==> config.mk <==
export PLATFORM = ihp-sg13g2
export DESIGN_NAME = id_ex_stage
export DESIGN_NICKNAME = d
export VERILOG_FILES = /design/src/rtl/id_ex_stage.sv
export SDC_FILE = /design/constraint.sdc
export NUM_CORES = 1
export LEC_CHECK = 0
export ABC_AREA = 0
export BUFFER_PORTS_ARGS = -buffer_cell sg13g2_buf_2
export CORE_MARGIN = 24
export CORE_UTILIZATION = 30
export CTS_CLUSTER_DIAMETER = 50
export DETAILED_ROUTE_END_ITERATION = 7
export SETUP_SLACK_MARGIN = 0.2
export SKIP_CTS_REPAIR_TIMING = 1
export SLEW_MARGIN = 20
export SYNTH_ARGS = -nofsm -noshare
export SYNTH_HDL_FRONTEND = slang
export SYNTH_SLANG_ARGS = --single-unit
==> constraint.sdc <==
create_clock -name clock -period 4.25 [get_ports clock]
set_input_delay 1.0625 -clock clock [delete_from_list [all_inputs] [get_ports clock]]
set_output_delay 1.0625 -clock clock [all_outputs]
set_load 0.02 [all_outputs]
==> src/rtl/id_ex_stage.sv <==
// ID/EX pipeline register: captures decoded instructions, forwards EX/MEM and
// MEM/WB results into the ALU operands, and raises a stall on load-use hazards.
module id_ex_stage (
    input  logic        clock,
    input  logic        reset,
    input  logic        id_valid,
    input  logic [2:0]  id_rs1,
    input  logic [2:0]  id_rs2,
    input  logic [2:0]  id_rd,
    input  logic [15:0] id_rs1_val,
    input  logic [15:0] id_rs2_val,
    input  logic [15:0] id_imm,
    input  logic        id_alu_src,
    input  logic [2:0]  id_alu_control,
    input  logic        id_reg_write,
    input  logic        id_mem_read,
    input  logic        id_mem_write,
    input  logic        flush,
    input  logic        mem_reg_write,
    input  logic [2:0]  mem_rd,
    input  logic [15:0] mem_result,
    input  logic        wb_reg_write,
    input  logic [2:0]  wb_rd,
    input  logic [15:0] wb_result,
    output logic        stall,
    output logic [15:0] entrada1,
    output logic [15:0] entrada2,
    output logic [2:0]  ALUControl,
    output logic        ex_valid,
    output logic [2:0]  ex_rd,
    output logic        ex_reg_write,
    output logic        ex_mem_read,
    output logic        ex_mem_write,
    output logic [15:0] ex_store_data
);

    logic        valid_q;
    logic [2:0]  rs1_q, rs2_q, rd_q;
    logic [15:0] rs1_val_q, rs2_val_q, imm_q;
    logic        alu_src_q;
    logic [2:0]  alu_control_q;
    logic        reg_write_q, mem_read_q, mem_write_q;

    logic        rs2_used;
    logic [15:0] fwd_rs1, fwd_rs2;

    // Only the EX-resident instruction's registered state feeds stall, never mem/wb.
    assign rs2_used = ~id_alu_src | id_mem_write;
    assign stall    = id_valid & valid_q & mem_read_q & (rd_q != 3'd0) &
                      ((id_rs1 == rd_q) | (rs2_used & (id_rs2 == rd_q)));

    always_ff @(posedge clock or posedge reset) begin
        if (reset) begin
            valid_q       <= 1'b0;
            rs1_q         <= 3'd0;
            rs2_q         <= 3'd0;
            rd_q          <= 3'd0;
            rs1_val_q     <= 16'd0;
            rs2_val_q     <= 16'd0;
            imm_q         <= 16'd0;
            alu_src_q     <= 1'b0;
            alu_control_q <= 3'd0;
            reg_write_q   <= 1'b0;
            mem_read_q    <= 1'b0;
            mem_write_q   <= 1'b0;
        end else begin
            rs1_q     <= id_rs1;
            rs2_q     <= id_rs2;
            rd_q      <= id_rd;
            rs1_val_q <= id_rs1_val;
            rs2_val_q <= id_rs2_val;
            imm_q     <= id_imm;
            alu_src_q <= id_alu_src;
            if (flush || stall) begin
                valid_q       <= 1'b0;
                alu_control_q <= 3'd0;
                reg_write_q   <= 1'b0;
                mem_read_q    <= 1'b0;
                mem_write_q   <= 1'b0;
            end else begin
                valid_q       <= id_valid;
                alu_control_q <= id_alu_control;
                reg_write_q   <= id_reg_write;
                mem_read_q    <= id_mem_read;
                mem_write_q   <= id_mem_write;
            end
        end
    end

    // EX/MEM is the younger result, so it wins over MEM/WB; r0 is never forwarded.
    always_comb begin
        fwd_rs1 = rs1_val_q;
        if (mem_reg_write && (mem_rd != 3'd0) && (mem_rd == rs1_q))
            fwd_rs1 = mem_result;
        else if (wb_reg_write && (wb_rd != 3'd0) && (wb_rd == rs1_q))
            fwd_rs1 = wb_result;
    end

    always_comb begin
        fwd_rs2 = rs2_val_q;
        if (mem_reg_write && (mem_rd != 3'd0) && (mem_rd == rs2_q))
            fwd_rs2 = mem_result;
        else if (wb_reg_write && (wb_rd != 3'd0) && (wb_rd == rs2_q))
            fwd_rs2 = wb_result;
    end

    assign entrada1      = fwd_rs1;
    assign entrada2      = alu_src_q ? imm_q : fwd_rs2;
    assign ex_store_data = fwd_rs2;
    assign ALUControl    = valid_q ? alu_control_q : 3'd0;
    assign ex_valid      = valid_q;
    assign ex_rd         = rd_q;
    assign ex_reg_write  = reg_write_q & valid_q;
    assign ex_mem_read   = mem_read_q & valid_q;
    assign ex_mem_write  = mem_write_q & valid_q;

endmodule
==> ihp-sg13g2_excerpts/config.mk <==
# Excerpt of ihp-sg13g2/config.mk
# A value set with ?= is a default, which the design's own settings replace.
export DONT_USE_CELLS += \
sg13g2_lgcp_1 \
sg13g2_sighold \
sg13g2_slgcp_1 \
sg13g2_dfrbp_2
export IO_PLACER_V ?= Metal2
export IO_PLACER_H ?= Metal3
export CORE_MARGIN ?= 17.5
export PLACE_DENSITY ?= 0.65
export MIN_ROUTING_LAYER    ?= Metal2
export MAX_ROUTING_LAYER    ?= Metal5
==> ihp-sg13g2_excerpts/tech.lef <==
# Excerpt of ihp-sg13g2/lef/sg13g2_tech.lef
LAYER Metal2
  TYPE ROUTING ;
  DIRECTION VERTICAL ;
  PITCH 0.48 ;
  WIDTH 0.20 ;
END Metal2
LAYER Metal3
  TYPE ROUTING ;
  DIRECTION HORIZONTAL ;
  PITCH 0.42 ;
  WIDTH 0.20 ;
END Metal3
LAYER Metal4
  TYPE ROUTING ;
  DIRECTION VERTICAL ;
  PITCH 0.48 ;
  WIDTH 0.20 ;
END Metal4
LAYER Metal5
  TYPE ROUTING ;
  DIRECTION HORIZONTAL ;
  PITCH 0.42 ;
  WIDTH 0.20 ;
END Metal5
# Excerpt of ihp-sg13g2/lef/sg13g2_stdcell.lef
SITE CoreSite
  CLASS CORE ;
  SIZE 0.48 BY 3.78 ;
END CoreSite
==> ihp-sg13g2_excerpts/setRC.tcl <==
# Excerpt of ihp-sg13g2/setRC.tcl
# kohm/um and pF/um, for estimates until the routed wires are extracted.
set_layer_rc -layer Metal2 -resistance 2.53519E-03 -capacitance 1.69121E-04
set_layer_rc -layer Metal3 -resistance 1.54329E-03 -capacitance 1.82832E-04
set_layer_rc -layer Metal4 -resistance 6.31424E-04 -capacitance 1.66454E-04
set_layer_rc -layer Metal5 -resistance 6.84051E-04 -capacitance 8.57431E-05
set_wire_rc -signal -resistance 2.07259E-03 -capacitance 1.73072E-04
set_wire_rc -clock -resistance 2.48603E-03 -capacitance 1.44812E-04
==> ihp-sg13g2_excerpts/cells.lib <==
/* Excerpt of the cell library that the flow read, with its values unchanged. Cells: for some kinds
   of gate, the type with the most instances after synthesis of the first run. It also covers part
   of the worst setup path after synthesis of the first run. Delay tables are given for some arcs of
   that path. Of an arc's conditions, only those that set its delay on the path are kept. The other
   tables are samples, cut to their first index points. Everything else is left out. */
/* ihp-sg13g2/lib/sg13g2_stdcell_typ_1p20V_25C.lib */
library (sg13g2_stdcell_typ_1p20V_25C) {
  delay_model : table_lookup;
  capacitive_load_unit (1,pf);
  leakage_power_unit : "1pW";
  time_unit : "1ns";
  voltage_unit : "1V";
  input_threshold_pct_fall : 50;
  input_threshold_pct_rise : 50;
  nom_temperature : 25;
  nom_voltage : 1.2;
  output_threshold_pct_fall : 50;
  output_threshold_pct_rise : 50;
  slew_lower_threshold_pct_fall : 20;
  slew_lower_threshold_pct_rise : 20;
  slew_upper_threshold_pct_fall : 80;
  slew_upper_threshold_pct_rise : 80;
  operating_conditions (sg13g2_stdcell_typ_1p20V_25C) {
    process : 1;
    temperature : 25;
    voltage : 1.2;
  }
  lu_table_template (TIMING_DELAY_7x7ds1) {
    variable_1 : input_net_transition;
    variable_2 : total_output_net_capacitance;
  }
  power_lut_template (passive_POWER_7x1ds1) {
    variable_1 : input_transition_time;
  }
  cell (sg13g2_buf_16) {
    area : 45.36;
    pin (X) {
      direction : "output";
      function : "A";
      timing () {
        related_pin : "A";
        timing_sense : positive_unate;
        timing_type : combinational;
        cell_fall (TIMING_DELAY_7x7ds1) {
          index_1 ("0.0186, 0.0966, 0.174, 0.3294, 0.6408, 1.263, 2.5074");
          index_2 ("0.001, 0.3744, 0.624, 1.0368, 1.728, 2.88, 4.8");
          values ( \
            "0.0631229, 0.12956, 0.165312, 0.223308, 0.320019, 0.480939, 0.749005", \
            "0.100157, 0.167888, 0.203552, 0.261638, 0.358405, 0.519348, 0.78702", \
            "0.124746, 0.194519, 0.230303, 0.288416, 0.385101, 0.546034, 0.813954", \
            "0.160312, 0.234926, 0.270804, 0.328902, 0.425571, 0.586231, 0.854067", \
            "0.208986, 0.292811, 0.329244, 0.386726, 0.482565, 0.643289, 0.910704", \
            "0.26891, 0.367907, 0.406347, 0.464199, 0.560185, 0.719694, 0.985989", \
            "0.346639, 0.465055, 0.50836, 0.569306, 0.66554, 0.826143, 1.0922" \
          );
        }
      }
    }
    pin (A) {
      direction : "input";
      capacitance : 0.0170499;
    }
  }
  cell (sg13g2_dfrbpq_1) {
    area : 48.9888;
    cell_leakage_power : 510.516;
    pin (Q) {
      direction : "output";
      function : "IQ";
    }
    pin (CLK) {
      direction : "input";
      capacitance : 0.00276968;
      internal_power () {
        rise_power (passive_POWER_7x1ds1) {
          index_1 ("0.0186, 0.0966");
          values ( \
            "0.0110468, 0.0106605" \
          );
        }
      }
    }
    pin (D) {
      direction : "input";
      capacitance : 0.00141962;
    }
    pin (RESET_B) {
      direction : "input";
      capacitance : 0.00508666;
    }
    ff (IQ,IQN) {
      clear : "RESET_B'";
      clocked_on : "CLK";
      next_state : "D";
    }
  }
  cell (sg13g2_mux2_1) {
    area : 18.144;
    cell_leakage_power : 246.339;
    pin (X) {
      direction : "output";
      function : "(!S*A0)+(S*A1)";
    }
    pin (A0) {
      direction : "input";
      capacitance : 0.00278055;
    }
    pin (A1) {
      direction : "input";
      capacitance : 0.00288461;
    }
    pin (S) {
      direction : "input";
      capacitance : 0.00505031;
    }
  }
  cell (sg13g2_o21ai_1) {
    area : 9.072;
    cell_leakage_power : 126.64;
    pin (Y) {
      direction : "output";
      function : "!((A1+A2)*B1)";
      timing () {
        related_pin : "B1";
        timing_sense : negative_unate;
        timing_type : combinational;
        when : "(!A1 * A2)";
        cell_fall (TIMING_DELAY_7x7ds1) {
          index_1 ("0.0186, 0.0966, 0.174, 0.3294, 0.6408, 1.263, 2.5074");
          index_2 ("0.001, 0.0234, 0.039, 0.0648, 0.108, 0.18, 0.3");
          values ( \
            "0.0305325, 0.125421, 0.189685, 0.295857, 0.473533, 0.769475, 1.2627", \
            "0.0513187, 0.164905, 0.230136, 0.336448, 0.514298, 0.81075, 1.30396", \
            "0.0623565, 0.198658, 0.268314, 0.376429, 0.554242, 0.850408, 1.34397", \
            "0.0764785, 0.250706, 0.332275, 0.450627, 0.633447, 0.929889, 1.42266", \
            "0.0946925, 0.325776, 0.429484, 0.57201, 0.778373, 1.08925, 1.58432", \
            "0.116567, 0.429012, 0.565673, 0.750947, 1.00547, 1.36629, 1.89842", \
            "0.139551, 0.558188, 0.747135, 0.995308, 1.33004, 1.78661, 2.42144" \
          );
        }
      }
    }
    pin (A1) {
      direction : "input";
      capacitance : 0.00337155;
    }
    pin (A2) {
      direction : "input";
      capacitance : 0.0033406;
    }
    pin (B1) {
      direction : "input";
      capacitance : 0.00320963;
    }
  }
  cell (sg13g2_xnor2_1) {
    area : 14.5152;
    pin (Y) {
      direction : "output";
      function : "!(A^B)";
      timing () {
        related_pin : "A";
        timing_sense : non_unate;
        timing_type : combinational;
        cell_rise (TIMING_DELAY_7x7ds1) {
          index_1 ("0.0186, 0.0966, 0.174, 0.3294, 0.6408, 1.263, 2.5074");
          index_2 ("0.001, 0.0234, 0.039, 0.0648, 0.108, 0.18, 0.3");
          values ( \
            "0.0543961, 0.186415, 0.276347, 0.425112, 0.673708, 1.0878, 1.77715", \
            "0.0819378, 0.218583, 0.308879, 0.457737, 0.706543, 1.12047, 1.81123", \
            "0.0990472, 0.246367, 0.337443, 0.486359, 0.735361, 1.15033, 1.8393", \
            "0.12188, 0.295512, 0.392438, 0.544284, 0.793939, 1.20834, 1.89846", \
            "0.150674, 0.374493, 0.486539, 0.652652, 0.911142, 1.32857, 2.01918", \
            "0.186094, 0.487448, 0.627663, 0.825129, 1.11529, 1.55645, 2.25615", \
            "0.232454, 0.638056, 0.827124, 1.08221, 1.43543, 1.94333, 2.70026" \
          );
        }
      }
    }
    pin (A) {
      direction : "input";
      capacitance : 0.00562179;
    }
    pin (B) {
      direction : "input";
      capacitance : 0.00508831;
    }
  }
}
---- Yosys cells after proc, flatten, opt, wreduce, memory -nomap -nowiden ----
Index checks and enable logic that the tools add are counted.
word-level totals
  RAM bits ................................ 0
  latch bits .............................. 0
  bits of input ports ..................... 108
  flip-flop bits (word level) ............. 65
  logic and storage cells ................. 50
  output and inout bits ................... 59
  memory bits (read-only) ................. 0
  memories kept ........................... 0
cells by class
  multipliers ............................. 0
  multiplexer cells ....................... 11
  order comparisons ....................... 0
  shifts and indexed selects .............. 0
  eq/ne operators ......................... 6
  bitwise logic cells ..................... 11
  divide/modulo/power cells ............... 0
  reductions and logical operators ........ 10
  add/sub/neg operators ................... 0
operators by type and width
  operator             number
  2-to-1 mux 16 bit    5
  equality test 3 bit  6
  nonzero test 3 bit   3
  bitwise AND 1 bit    8
  logical AND 1 bit    6
  2-to-1 mux 3 bit     2
  2-to-1 mux 1 bit     4
  bitwise OR 1 bit     2
  logical OR 1 bit     1
  NOT 1 bit            1

---- Longest topological paths before layout ----
Gate-level depths: netlist of the first run.
  depth after elaboration ................. 7
  mapped depth ............................ 7
  mapped depth without buffers ............ 5

---- Worst setup path after synthesis of the first run ----
No wires, ideal clock.
  path type ............................... input port to output port
  start point ............................. input port wb_rd[0]
  end point ............................... output port entrada2[10]
  stages .................................. 7
  buffers on the path ..................... 2
  slack ................................... 1.258 ns
  required time ........................... 3.188 ns
  data arrival time ....................... 1.929 ns
  path through ............................ xnor2_1 > and2_1 > o21ai_1 > buf_4 > buf_16 > a221oi_1 > o21ai_1
on the way
  longest elaborated chain between the ends .. 6
  elaborated cells between the ends (all ways) .. 7
  classes of those cells .................. eq/ne: 1; mux: 3; reduce/logical: 3
RTL lines
  item                   line  RTL
  start, declared        23    input logic [2:0] wb_rd,
  nonzero test 3 bit     103   else if (wb_reg_write && (wb_rd != 3'd0) && (wb_rd == rs2_q))
  logical AND 1 bit      103
  logical AND 1 bit (*)  103
  2-to-1 mux 16 bit (*)  103
  2-to-1 mux 16 bit (*)  101   if (mem_reg_write && (mem_rd != 3'd0) && (mem_rd == rs2_q))
  2-to-1 mux 16 bit (*)  108   assign entrada2 = alu_src_q ? imm_q : fwd_rs2;
  end, declared          27    output logic [15:0] entrada2,
Mark *: on every way between the ends. The rest lies on a longest branch, timed or not.

---- Worst setup path in the final report of the first run ----
  start point ............................. input port mem_rd[2]
  end point ............................... output port entrada2[7]
on the way
  longest elaborated chain between the ends .. 5
  elaborated cells between the ends (all ways) .. 6
  classes of those cells .................. eq/ne: 1; mux: 2; reduce/logical: 3
RTL lines
  item                   line  RTL
  start, declared        20    input logic [2:0] mem_rd,
  nonzero test 3 bit     101
  logical AND 1 bit      101
  logical AND 1 bit (*)  101
  2-to-1 mux 16 bit (*)  101
  2-to-1 mux 16 bit (*)  108
Marks and branches as above.

---- The excerpt's cells in the synthesized netlist of the first run ----
cells by type
  cell                           number  area of all instances (µm²)
  dfrbpq_1                       65      3184.3
  o21ai_1                        37      335.7
  mux2_1                         32      580.6
  xnor2_1                        4       58.1
  buf_16                         1       45.4
  types not in the excerpt (25)  156     1649.3
  total                          295     5853.2

---- Cell delays on the worst setup path before layout of the first run ----
No wires, ideal clock.
launch
  path type ............................... input port to output port
  arrival at the input port ............... 1.0625 ns
arc by arc
  cell      pins     transitions   slew at the input (ns)  fanout  load (pF)  cell delay (ns)
  xnor2_1   A -> Y   fall -> rise  0.0000                  8       0.0203     0.1609
  and2_1    B -> X   rise -> rise  0.1964                  1       0.0033     0.1346
  o21ai_1   B1 -> Y  rise -> fall  0.0321                  1       0.0036     0.0453
  buf_4     A -> X   fall -> fall  0.0464                  7       0.0345     0.0991
  buf_16    A -> X   fall -> fall  0.0415                  10      0.0295     0.0791
  a221oi_1  A2 -> Y  fall -> rise  0.0223                  2       0.0064     0.1683
  o21ai_1   A1 -> Y  rise -> fall  0.1491                  1       0.0200     0.1797
at the end point
  data arrival time ....................... 1.9294 ns
  required time ........................... 3.1875 ns
  slack ................................... 1.2581 ns

==> summary.md, run 1 <==
| Metric | Value |
|---|---|
| Pwr Total | roughly 1.8 mW |
| Most frequent cell after synthesis | dfrbpq_1 |
| Wirelength per Cell | 34.2 um |
| Post-route insts no fill | 509 |
| Critical path endpoint | entrada2[7] |
| Die height | 188 um |
| Sum Neg Setup Slack | 0 ns |
| Antenna cells | 0 |
| Power Dens Cells | 227 nW/um2 |
| R2R cell count | 5 |
| Placed Cells incl. Taps | between 400 and 500 |
| Layout fillers | approximately 1200 |
| Hold WS | 0.686 ns |
| Yosys top cell area share | 0.544 |
| Total die area | 35200 um2 |
| Yosys reg bits | between 60 and 70 |
| Layout cell share with drive strength beyond 1 | 0.367 |
| Reg2Reg Setup Slack | between 3 and 4 ns |
| Vias per std cell | 5.84 |
| Static Leak | roughly 740 nW |
| GRT Util Overall | 0.0658 |
| Max_cap viols | 0 |
| Finish-stage setup viols | 0 |
| CTS Buf Count | 17 |
| GRT overflow | 0 |
| Gate Count Post-Synth | around 300 |
| Drt drc | 0 |
| Path type of the worst setup path | primary input to output pin |
| Clk pin slew, worst setup/hold paths | 0.03 ns |
| Area contributors post-synth | dfrbpq_1 54%, mux2_1 9.9%, o21ai_1 5.7%, a221oi_1 4.0%, and3_1 3.5% |
| Worst r2r src | ex_rd[1] |
| Final Hold Vio Count | 0 |
| Critical Path RT | 3.19 ns |
| Final ANT Viol Nets | 0 |
| Tap Cells | 0 |
| Area growth, synth to finish | 38.9% |
| YS warnings | 1 |
| Root buf cell | buf_8 |
| Core ar. | 19000 um2 |
| First-pass GRT wire length | roughly 25 mm |
| Final Max Slew Viols | 0 |
| Final instance area | 8130 um2 |
| Setup WS pre-CTS | 0.750 ns |
| Mapped Area | 5850 um2 |
| 1st-iter DRT viols | 164 |
| Failing checks | fanout limit |
| Area leader, netlist | dfrbpq_1 |
| Via count | 2973 |
| Htree depth | 4 |
| CP startpoint | mem_rd[2] |
| FP Rows | 36 |
| Final Skew | 0.00240 ns |
| Synth top cells by count | 65 x dfrbpq_1, 37 x o21ai_1, 32 x mux2_1 |
| Max-fanout violation count | 1 |
| Max clock buf depth | 2 |
| Final GP Congestion | 0.594 |
| CP arrival | 2.46 ns |
| Relative slew margins | 0.872 |
| Initial antenna violation count | 0 |
| Clock sink count | 65 |
| Clock latency on the worst-skew pair | 0.29 ns |
| Final period util | 0.830 |
| Synth Flop Type | dfrbpq_1 |
| Maximum VDD drop | 3.95 mV |
| Dpl cell area | 7300 um2 |
| Setup ws final | 0.724 ns |
| TritonRoute pass-1 iters | 5 |
| Post-Syn Area per Cell | 19.8 um2 |
| Pin count of the biggest net entering global routing | 17 |
| Die boundary width | about 190 um |
| Number of global-route vias before repair | 3218 |
| Ports | 167 |
| Worst-margin pin slew | 0.322 ns |
| Final min period | around 3.5 ns |
| Syn Nets | 403 |
| Initial Util | 0.308 |
| Fmax | between 200 and 300 MHz |
| Sequential area share after synthesis | 0.544 |
| CP Launch Type | primary input |
| FF-to-FF End | reg_write_q |
| RSZ-0062 raised after global routing | no |
| Final Net Count | around 600 |
| Routed WL | around 17 mm |
| Final core occ | 0.428 |
| Number of port buffers | 166 |
| Crit end category | output pin |
| Status | finished, violations left |
| CTS tree | built |
| Crit-path max FO | 8 |
| Final HPWL DP | 14.8 mm |
| Synth cell types | 30 |
| HP Class | flip-flop to flip-flop |
## cells by family after synthesis
group | after synthesis | share of synthesized area
buffers and inverters | 38 | 0.0707
XOR/XNOR | 14 | 0.0347
AO/OA/AOI/OAI | 73 | 0.130
flip-flops | 65 | 0.544
AND/OR/NAND/NOR | 73 | 0.122
multiplexers | 32 | 0.0992
## placed cells by master, fill, tap and decap left out, types with 3 or more instances in the layout
cell,netlist,layout
buf_2,2,166
dfrbpq_1,65,65
o21ai_1,37,37
inv_1,20,35
buf_1,3,34
mux2_1,32,32
nand2_1,19,19
and2_1,17,17
a21oi_1,17,17
and3_1,16,16
a221oi_1,16,16
buf_16,1,16
xor2_1,10,10
nor2_1,6,6
xnor2_1,4,4
nand3_1,3,3
nor3_1,3,3
## cell type report
type	count	area (um2)	share of cell area
clock inverter	15	81.6	0.0100
timing repair buffer	200	1750	0.216
sequential	65	3180	0.392
inverter	20	109	0.0134
multi-input combinational	192	2260	0.277
clock buffer	17	749	0.0921
## worst max-delay path, cell delays in order
cell	delay, ns
buf_2	0.08
nand2b_1	0.11
o21ai_1	0.18
a21o_1	0.28
buf_1	0.22
buf_1	0.18
a221oi_1	0.10
o21ai_1	0.13
buf_2	0.13
## power breakdown
| part | switching (mW) | total [mW] | internal (mW) |
|---|---|---|---|
| combinational | 0.108 | 0.195 | 0.0872 |
| clock | 0.229 | 0.802 | 0.573 |
| sequential | 0.00912 | 0.848 | 0.839 |
| total | 0.346 | 1.85 | 1.50 |
## registers in the layout, summed over array words and instances (netlist names)
register / cells
rs1_val_q: 16
ex_valid: 1
reg_write_q: 1
ex_rd: 3
rs2_val_q: 16
rs2_q: 3
mem_write_q: 1
imm_q: 16
alu_control_q: 3
rs1_q: 3
mem_read_q: 1
alu_src_q: 1
## layer usage
metal   GRT usage  wire length [um]
Metal5          0                 0
Metal4   0.000999               575
Metal3      0.109              7940
Metal2      0.158              8920
## worst min path at each step
stage / cells after the start / slack (ns) / endpoint / from
finish: 5 / 0.69 / mem_read_q / ex_rd[0]
detailed placement: 5 / 0.68 / ex_valid / ex_rd[0]
global route: 5 / 0.79 / alu_control_q[1] / ex_rd[0]
global placement: 5 / 0.68 / ex_valid / ex_rd[0]
CTS: 5 / 0.69 / mem_read_q / ex_rd[0]
floorplan: 5 / 0.57 / alu_control_q[0] / mem_read_q
Note: power is estimated with default switching activity, not from simulation.
==> inputs of run 2 (changes only) <==
--- a/config.mk
+++ b/config.mk
@@ -5,7 +5,7 @@
 export SDC_FILE = /design/constraint.sdc
 export NUM_CORES = 1
 export LEC_CHECK = 0
-export ABC_AREA = 0
+export ABC_AREA = 1
 export BUFFER_PORTS_ARGS = -buffer_cell sg13g2_buf_2
 export CORE_MARGIN = 24
 export CORE_UTILIZATION = 30
==> constraint.sdc (replaced) <==
create_clock -name clock -period 3.35 [get_ports clock]
set_input_delay 0.8375 -clock clock [delete_from_list [all_inputs] [get_ports clock]]
set_output_delay 0.8375 -clock clock [all_outputs]
set_load 0.02 [all_outputs]
==> run 2 against run 1 <==
Net effect: the flow still finishes with violations (fanout limit); hold slack got worse by 0.096 ns; synthesized area shrank 3.1%; clock skew shrank 0.0018 ns; clock power shrank 23%; non-clock buffer count fell by 1; largest power group unchanged.
==> summary.md, run 2 <==
| Metric | Value |
|---|---|
| Fmax | 354 MHz |
| Tap Cells | 0 (unchanged) |
| Comb pwr share | 0.131 (was 0.106) |
| Final Skew | 0.000601 ns (was 0.00240 ns) |
| Worst-margin pin slew | 0.401 ns (was 0.322 ns) |
| Area growth, synth to finish | 35.2% (was 38.9%) |
| Power Dens Cells | 253 nW/um2 (was 227 nW/um2) |
| Setup ws final | 0.529 ns (was 0.724 ns) |
| CP Launch Type | primary input (unchanged) |
| Max clock buf depth | 2 (unchanged) |
| Final HPWL DP | 15.0 mm (was 14.8 mm) |
| Clk pin slew, worst setup/hold paths | 0.04 ns (was 0.03 ns) |
| Register Area | 3180 um2 (unchanged) |
| Final Net Count | 650 (was 604) |
| Final min period | roughly 2.8 ns |
| Synth Flop Type | dfrbpq_1 (unchanged) |
| Critical Path RT | 2.51 ns (was 3.19 ns) |
| Finish-stage setup viols | 0 (unchanged) |
| Relative slew margins | 0.840 (was 0.872) |
| Post-route insts no fill | 555 (was 509) |
| Mapped Area | 5670 um2 (was 5850 um2) |
| GRT overflow | 0 (unchanged) |
| Gate Count Post-Synth | 338 (was 295) |
| Via count | 3103 (was 2973) |
| Sequential cell fraction of total power | 0.553 (was 0.460) |
| Area leader, netlist | dfrbpq_1 (unchanged) |
| Clock latency on the worst-skew pair | 0.33 ns (was 0.29 ns) |
| Final Hold Vio Count | 0 (unchanged) |
| Setup WS pre-CTS | 0.542 ns (was 0.750 ns) |
| Layout fillers | 1178 (was 1159) |
| Cell breakdown of the critical path | buf_2, nor2_1, nand2b_1, nand2_1, nor2_1, nand2_2, buf_1, buf_1, nand3_1, nand3_1, nand2_1, buf_2 (was buf_2, nand2b_1, o21ai_1, a21o_1, buf_1, buf_1, a221oi_1, o21ai_1, buf_2) |
| Static Leak | 695 nW (was 739 nW) |
| Final GP Congestion | 0.545 (was 0.594) |
| Sequential area share after synthesis | 0.561 (was 0.544) |
| Crit end category | output pin (unchanged) |
| Footprint of the multi-input gates | 2100 um2 (was 2260 um2) |
| Antenna cells | 0 (unchanged) |
| Synth cell types | 23 (was 30) |
| Total die area | 34400 um2 (was 35200 um2) |
| Yosys reg bits | 65 (unchanged) |
| Crit-path max FO | 8 (unchanged) |
| Sw Share | 0.205 (was 0.188) |
| Clock sink count | 65 (unchanged) |
| Path type of the worst setup path | primary input to output pin (unchanged) |
| Root buf cell | buf_4 (was buf_8) |
| Status | finished, violations left (unchanged) |
| Most frequent cell after synthesis | nand2_1 (was dfrbpq_1) |
| Commonest non-fill, non-tap cell in the layout | buf_2 (unchanged) |
| Pin count of the biggest net entering global routing | 17 (unchanged) |
| Ports | 167 (unchanged) |
| Die height | 186 um (was 188 um) |
| Max-fanout violation count | 1 (unchanged) |
| TritonRoute pass-1 iters | 4 (was 5) |
| Yosys top cell area share | 0.561 (was 0.544) |
| Core ar. | 18200 um2 (was 19000 um2) |
| Placed Cells incl. Taps | 523 (was 477) |
| Wirelength per Cell | 31.5 um (was 34.2 um) |
| Max incr delay on CP | 0.19 ns (was 0.28 ns) |
| Sum Neg Setup Slack | 0 ns (unchanged) |
| Clock power frac | 0.316 (was 0.435) |
| Failing checks | fanout limit (unchanged) |
| 1st-iter DRT viols | 189 (was 164) |
| Synth top cells by count | 79 x nand2_1, 65 x dfrbpq_1, 50 x nand3_1 (was 65 x dfrbpq_1, 37 x o21ai_1, 32 x mux2_1) |
| First-pass GRT wire length | 24.5 mm (was 25.1 mm) |
| Maximum VDD drop | 5.00 mV (was 3.95 mV) |
| Drt drc | 0 (unchanged) |
| Routed WL | 17.5 mm (was 17.4 mm) |
| Initial antenna violation count | 0 (unchanged) |
| Number of port buffers | 166 (unchanged) |
| Post-Syn Area per Cell | 16.8 um2 (was 19.8 um2) |
| Number of global-route vias before repair | 3175 (was 3218) |
| CTS tree | built (unchanged) |
| YS warnings | 1 (unchanged) |
| FP Rows | 35 (was 36) |
| Max_cap viols | 0 (unchanged) |
| Final ANT Viol Nets | 0 (unchanged) |
| Hold WS | 0.590 ns (was 0.686 ns) |
| Final period util | 0.842 |
| CTS Buf Count | 17 (unchanged) |
| Initial Util | 0.312 (was 0.308) |
| Switch Pwr | 0.399 mW (was 0.346 mW) |
| HP Class | primary input to flip-flop (was flip-flop to flip-flop) |
| Largest registers | imm_q x16, rs1_val_q x16, rs2_val_q x16 (unchanged) |
| Vias per std cell | 5.59 (was 5.84) |
| Slowest cell on crit path | buf_1 (was a21o_1) |
| RSZ-0062 raised after global routing | no (unchanged) |
| CP arrival | 1.98 ns (was 2.46 ns) |
| Die boundary width | 186 um (was 188 um) |
| Syn Nets | 446 (was 403) |
| Area contributors post-synth | dfrbpq_1 56%, nand2_1 10%, nand3_1 8.0%, xor2_1 3.1%, a22oi_1 3.1% (was dfrbpq_1 54%, mux2_1 9.9%, o21ai_1 5.7%, a221oi_1 4.0%, and3_1 3.5%) |
| Pint | 1.54 mW (was 1.50 mW) |
| Final Max Slew Viols | 0 (unchanged) |
| Htree depth | 4 (unchanged) |
| Layout cell share with drive strength beyond 1 | 0.366 (was 0.367) |
| GRT Util Overall | 0.0676 (was 0.0658) |
| Most frequent cells in the layout | 167 x buf_2, 79 x nand2_1, 65 x dfrbpq_1 (was 166 x buf_2, 65 x dfrbpq_1, 37 x o21ai_1) |
run 2: final timing paths:
| check | startpoint | to | slack (ns) | depth (start not counted) |
|---|---|---|---|---|
| max in group asynchronous | reset | mem_write_q | 1.76 | 5 |
| min in group asynchronous | reset | imm_q[5] | 0.83 | 2 |
| worst min-delay path | id_rs2_val[9] | rs2_val_q[9] | 0.59 | 1 |
| worst min register to register | mem_read_q | mem_read_q | 0.65 | 6 |
| worst max-delay path | mem_rd[0] | entrada2[8] | 0.53 | 12 |
| worst max register to register | ex_rd[0] | reg_write_q | 2.40 | 6 |
run 2: power groups by stage:
stage	Clock [mW]	Combinational [mW]	Sequential (mW)
after global routing	0.666	0.278	1.08
after CTS	0.628	0.258	1.07
after floorplan	0	0.135	1.08
after detailed placement	0	0.257	1.08
final	0.614	0.255	1.07
after global placement	0	0.254	1.08
run 2: layout make-up:
| cell class | count | area share |
|---|---|---|
| Clock buffer | 17 | 0.0511 |
| Clock inverter | 15 | 0.0106 |
| Sequential cell | 65 | 0.415 |
| Timing Repair Buffer | 199 | 0.228 |
| Inverter | 29 | 0.0213 |
| Multi-Input combinational cell | 230 | 0.274 |
run 2: logic make-up after synthesis:
logic type / after synthesis / synth area share
XOR/XNOR: 18 / 0.0461
AO/OA/AOI/OAI: 34 / 0.0594
AND/OR/NAND/NOR: 178 / 0.265
flip-flops: 65 / 0.561
buffers and inverters: 43 / 0.0681
run 2: per-stage QoR:
step                power (mW)   util  instance area [um2]
global route              2.02  0.422                 7670
CTS                       1.96  0.422                 7670
finish                    1.94  0.422                 7670
detailed placement        1.34  0.396                 7200
floorplan                 1.22      -                 5670
global placement          1.34  0.396                 7200
run 2: layer usage:
metal   part of all wire  global-route usage  vias up  wire, um
Metal2              0.56               0.183     1397      9800
Metal5                 0                   0        -         0
Metal1                 -                   -     1568         -
Metal4             0.053             0.00210        0       931
Metal3              0.39              0.0956      138      6740
run 2: critical path, delay by kind of cell:
kind                   cells  cell delay (ns)
AND/OR/NAND/NOR            8             0.62
buffers and inverters      4             0.51
==> inputs of run 3 (changes only) <==
==> constraint.sdc (replaced) <==
create_clock -name clock -period 2.9 [get_ports clock]
set_input_delay 0.725 -clock clock [delete_from_list [all_inputs] [get_ports clock]]
set_output_delay 0.725 -clock clock [all_outputs]
set_load 0.02 [all_outputs]
==> run 3 against run 2 <==
Net effect: the flow still finishes with violations (fanout limit); global-route usage decreased by 0.060 points; core utilization rose by 0.11 points; flip-flop and latch count is the same; critical path depth is 2 lower; hold slack worse by 0.11 ns; die area is the same; critical path type unchanged; cell area up 0.26%; register-to-register slack got worse by 0.45 ns; largest cell class unchanged.
==> summary.md, run 3 (same netlist as run 2, synthesis figures left out) <==
| Metric | Value |
|---|---|
| Clk pin slew, worst setup/hold paths | 0.03 ns (was 0.04 ns) |
| Total die area | 34400 um2 (unchanged) |
| Layout cell share with drive strength beyond 1 | 0.372 (was 0.366) |
| Final HPWL DP | 14.9 mm (was 15.0 mm) |
| Largest registers | imm_q x16, rs1_val_q x16, rs2_val_q x16 (unchanged) |
| Final min period | around 2.5 ns |
| 1st-iter DRT viols | 174 (was 189) |
| RSZ-0062 raised after global routing | no (unchanged) |
| Setup ws final | 0.373 ns (was 0.529 ns) |
| Placed Cells incl. Taps | 524 (was 523) |
| Number of global-route vias before repair | 3151 (was 3175) |
| Area growth, synth to finish | 35.6% (was 35.2%) |
| Max-fanout violation count | 1 (unchanged) |
| Cell breakdown of the critical path | buf_2, xor2_1, nor2_2, buf_2, buf_1, nand3_1, nand3_1, nand3_1, nand2_1, buf_2 (was buf_2, nor2_1, nand2b_1, nand2_1, nor2_1, nand2_2, buf_1, buf_1, nand3_1, nand3_1, nand2_1, buf_2) |
| Critical Path RT | 2.17 ns (was 2.51 ns) |
| Core ar. | 18200 um2 (unchanged) |
| First-pass GRT wire length | 23.9 mm (was 24.5 mm) |
| Crit-path max FO | 8 (unchanged) |
| Pin count of the biggest net entering global routing | 17 (unchanged) |
| Setup WS pre-CTS | 0.394 ns (was 0.542 ns) |
| CP Launch Type | primary input (unchanged) |
| R2R cell count | 6 (unchanged) |
| Final Max Slew Viols | 0 (unchanged) |
| Htree depth | 4 (unchanged) |
| Post-route insts no fill | 556 (was 555) |
| Static Leak | 697 nW (was 695 nW) |
| Routed wl Metal4 | 1.02 mm (was 931 um) |
| Max incr delay on CP | 0.17 ns (was 0.19 ns) |
| Power Dens Cells | 291 nW/um2 (was 253 nW/um2) |
| CTS Buf Count | 17 (unchanged) |
| CP arrival | 1.80 ns (was 1.98 ns) |
| Vias per std cell | 5.45 (was 5.59) |
| Final Hold Vio Count | 0 (unchanged) |
| Hold WS | 0.476 ns (was 0.590 ns) |
| Slowest cell on crit path | buf_1 (unchanged) |
| Worst-margin pin slew | 0.235 ns (was 0.401 ns) |
| Final Net Count | 651 (was 650) |
| Final Skew | 0.00254 ns (was 0.000601 ns) |
| Initial antenna violation count | 0 (unchanged) |
| Ports | 167 (unchanged) |
| Critical path depth in cells | 10 (was 12) |
| Delay-heaviest family, CP | buffers and inverters (was simple AND/OR/NAND/NOR gates) |
| Clock sink count | 65 (unchanged) |
| Root buf cell | buf_4 (unchanged) |
| Maximum VDD drop | 3.21 mV (was 5.00 mV) |
| Die boundary width | 186 um (unchanged) |
| Hold Path Stages | 1 (unchanged) |
| Initial Util | 0.312 (unchanged) |
| Max clock buf depth | 2 (unchanged) |
| FP Rows | 35 (unchanged) |
| Routed WL | 17.1 mm (was 17.5 mm) |
| TritonRoute pass-1 iters | 4 (unchanged) |
| Wirelength per Cell | 30.7 um (was 31.5 um) |
| Path type of the worst setup path | primary input to output pin (unchanged) |
| Most frequent cells in the layout | 170 x buf_2, 79 x nand2_1, 65 x dfrbpq_1 (was 167 x buf_2, 79 x nand2_1, 65 x dfrbpq_1) |
| Number of port buffers | 166 (unchanged) |
| CP Buf/Inv Count | 4 (unchanged) |
| Die height | 186 um (unchanged) |
| Antenna cells | 0 (unchanged) |
| Relative slew margins | 0.906 (was 0.840) |
| HP Class | primary input to flip-flop (unchanged) |
| GRT overflow | 0 (unchanged) |
| Finish-stage setup viols | 0 (unchanged) |
| Via count | 3030 (was 3103) |
| Failing checks | fanout limit (unchanged) |
| DRT Metal2 WL | 9.43 mm (was 9.80 mm) |
| Crit end category | output pin (unchanged) |
| Commonest non-fill, non-tap cell in the layout | buf_2 (unchanged) |
| Clock latency on the worst-skew pair | 0.33 ns (about the same) |
| Metal3 wire len | 6.63 mm (was 6.74 mm) |
| Fmax | 396 MHz |
| Final GP Congestion | 0.545 (about the same) |
| Status | finished, violations left (unchanged) |
| Drt drc | 0 (unchanged) |
| GRT Util Overall | 0.0670 (was 0.0676) |
| Final period util | 0.871 |
| Tap Cells | 0 (unchanged) |
| Top Layer Used | Metal4 (unchanged) |
| Final ANT Viol Nets | 0 (unchanged) |
| Sum Neg Setup Slack | 0 ns (unchanged) |
| CTS tree | built (unchanged) |
| Max_cap viols | 0 (unchanged) |
run 3: cell types whose count changed in the layout (fill, tap and decap cells not counted), sizes merged:
cell | before | now
buf | 216 | 217
run 3: per-layer routing:
metal / vias up / track usage
Metal5: - / 0
Metal2: 1359 / 0.179
Metal4: 0 / 0.00328
Metal3: 97 / 0.0953
Metal1: 1574 / -
run 3: area by class of cell:
class | count | area [um2]
inverters | 29 | 163
flip-flops and latches | 65 | 3180
clock inverters | 15 | 81.6
repair buffers | 200 | 1770
clock buffers | 17 | 392
multi-input cells | 230 | 2100
fillers | 1158 | 10500
run 3: through the flow:
stage               total power, mW  utilization  instance area (um2)
floorplan                      1.41            -                 5670
global placement               1.54        0.397                 7220
detailed placement             1.55        0.397                 7220
CTS                            2.25        0.423                 7690
global route                   2.32        0.423                 7690
finish                         2.24        0.423                 7690
run 3: worst reg2reg max path: cells and delay by family, from the launching register on:
family / cells / stage delay (ns)
AOI/OAI and AO/OA: 2 / 0.12
xor gates and xnor gates: 1 / 0.13
DFF: 1 / 0.23
and+or+nand+nor: 3 / 0.33
run 3: path summary, 6_finish.rpt:
check | to | slack, ns | start
setup / recovery | entrada2[5] | 0.37 | wb_rd[2]
hold / removal | ex_rd[1] | 0.48 | id_rd[1]
setup reg to reg | mem_write_q | 1.95 | ex_rd[0]
hold reg to reg | ex_valid | 0.64 | mem_read_q
max in group asynchronous | rs1_q[1] | 1.57 | reset
min in group asynchronous | imm_q[13] | 0.72 | reset
run 3: where the power goes:
part | total [mW] | switching (mW) | internal (mW)
registers | 1.24 | 0.0119 | 1.23
logic | 0.293 | 0.167 | 0.125
clock network | 0.704 | 0.273 | 0.431
total | 2.24 | 0.452 | 1.78
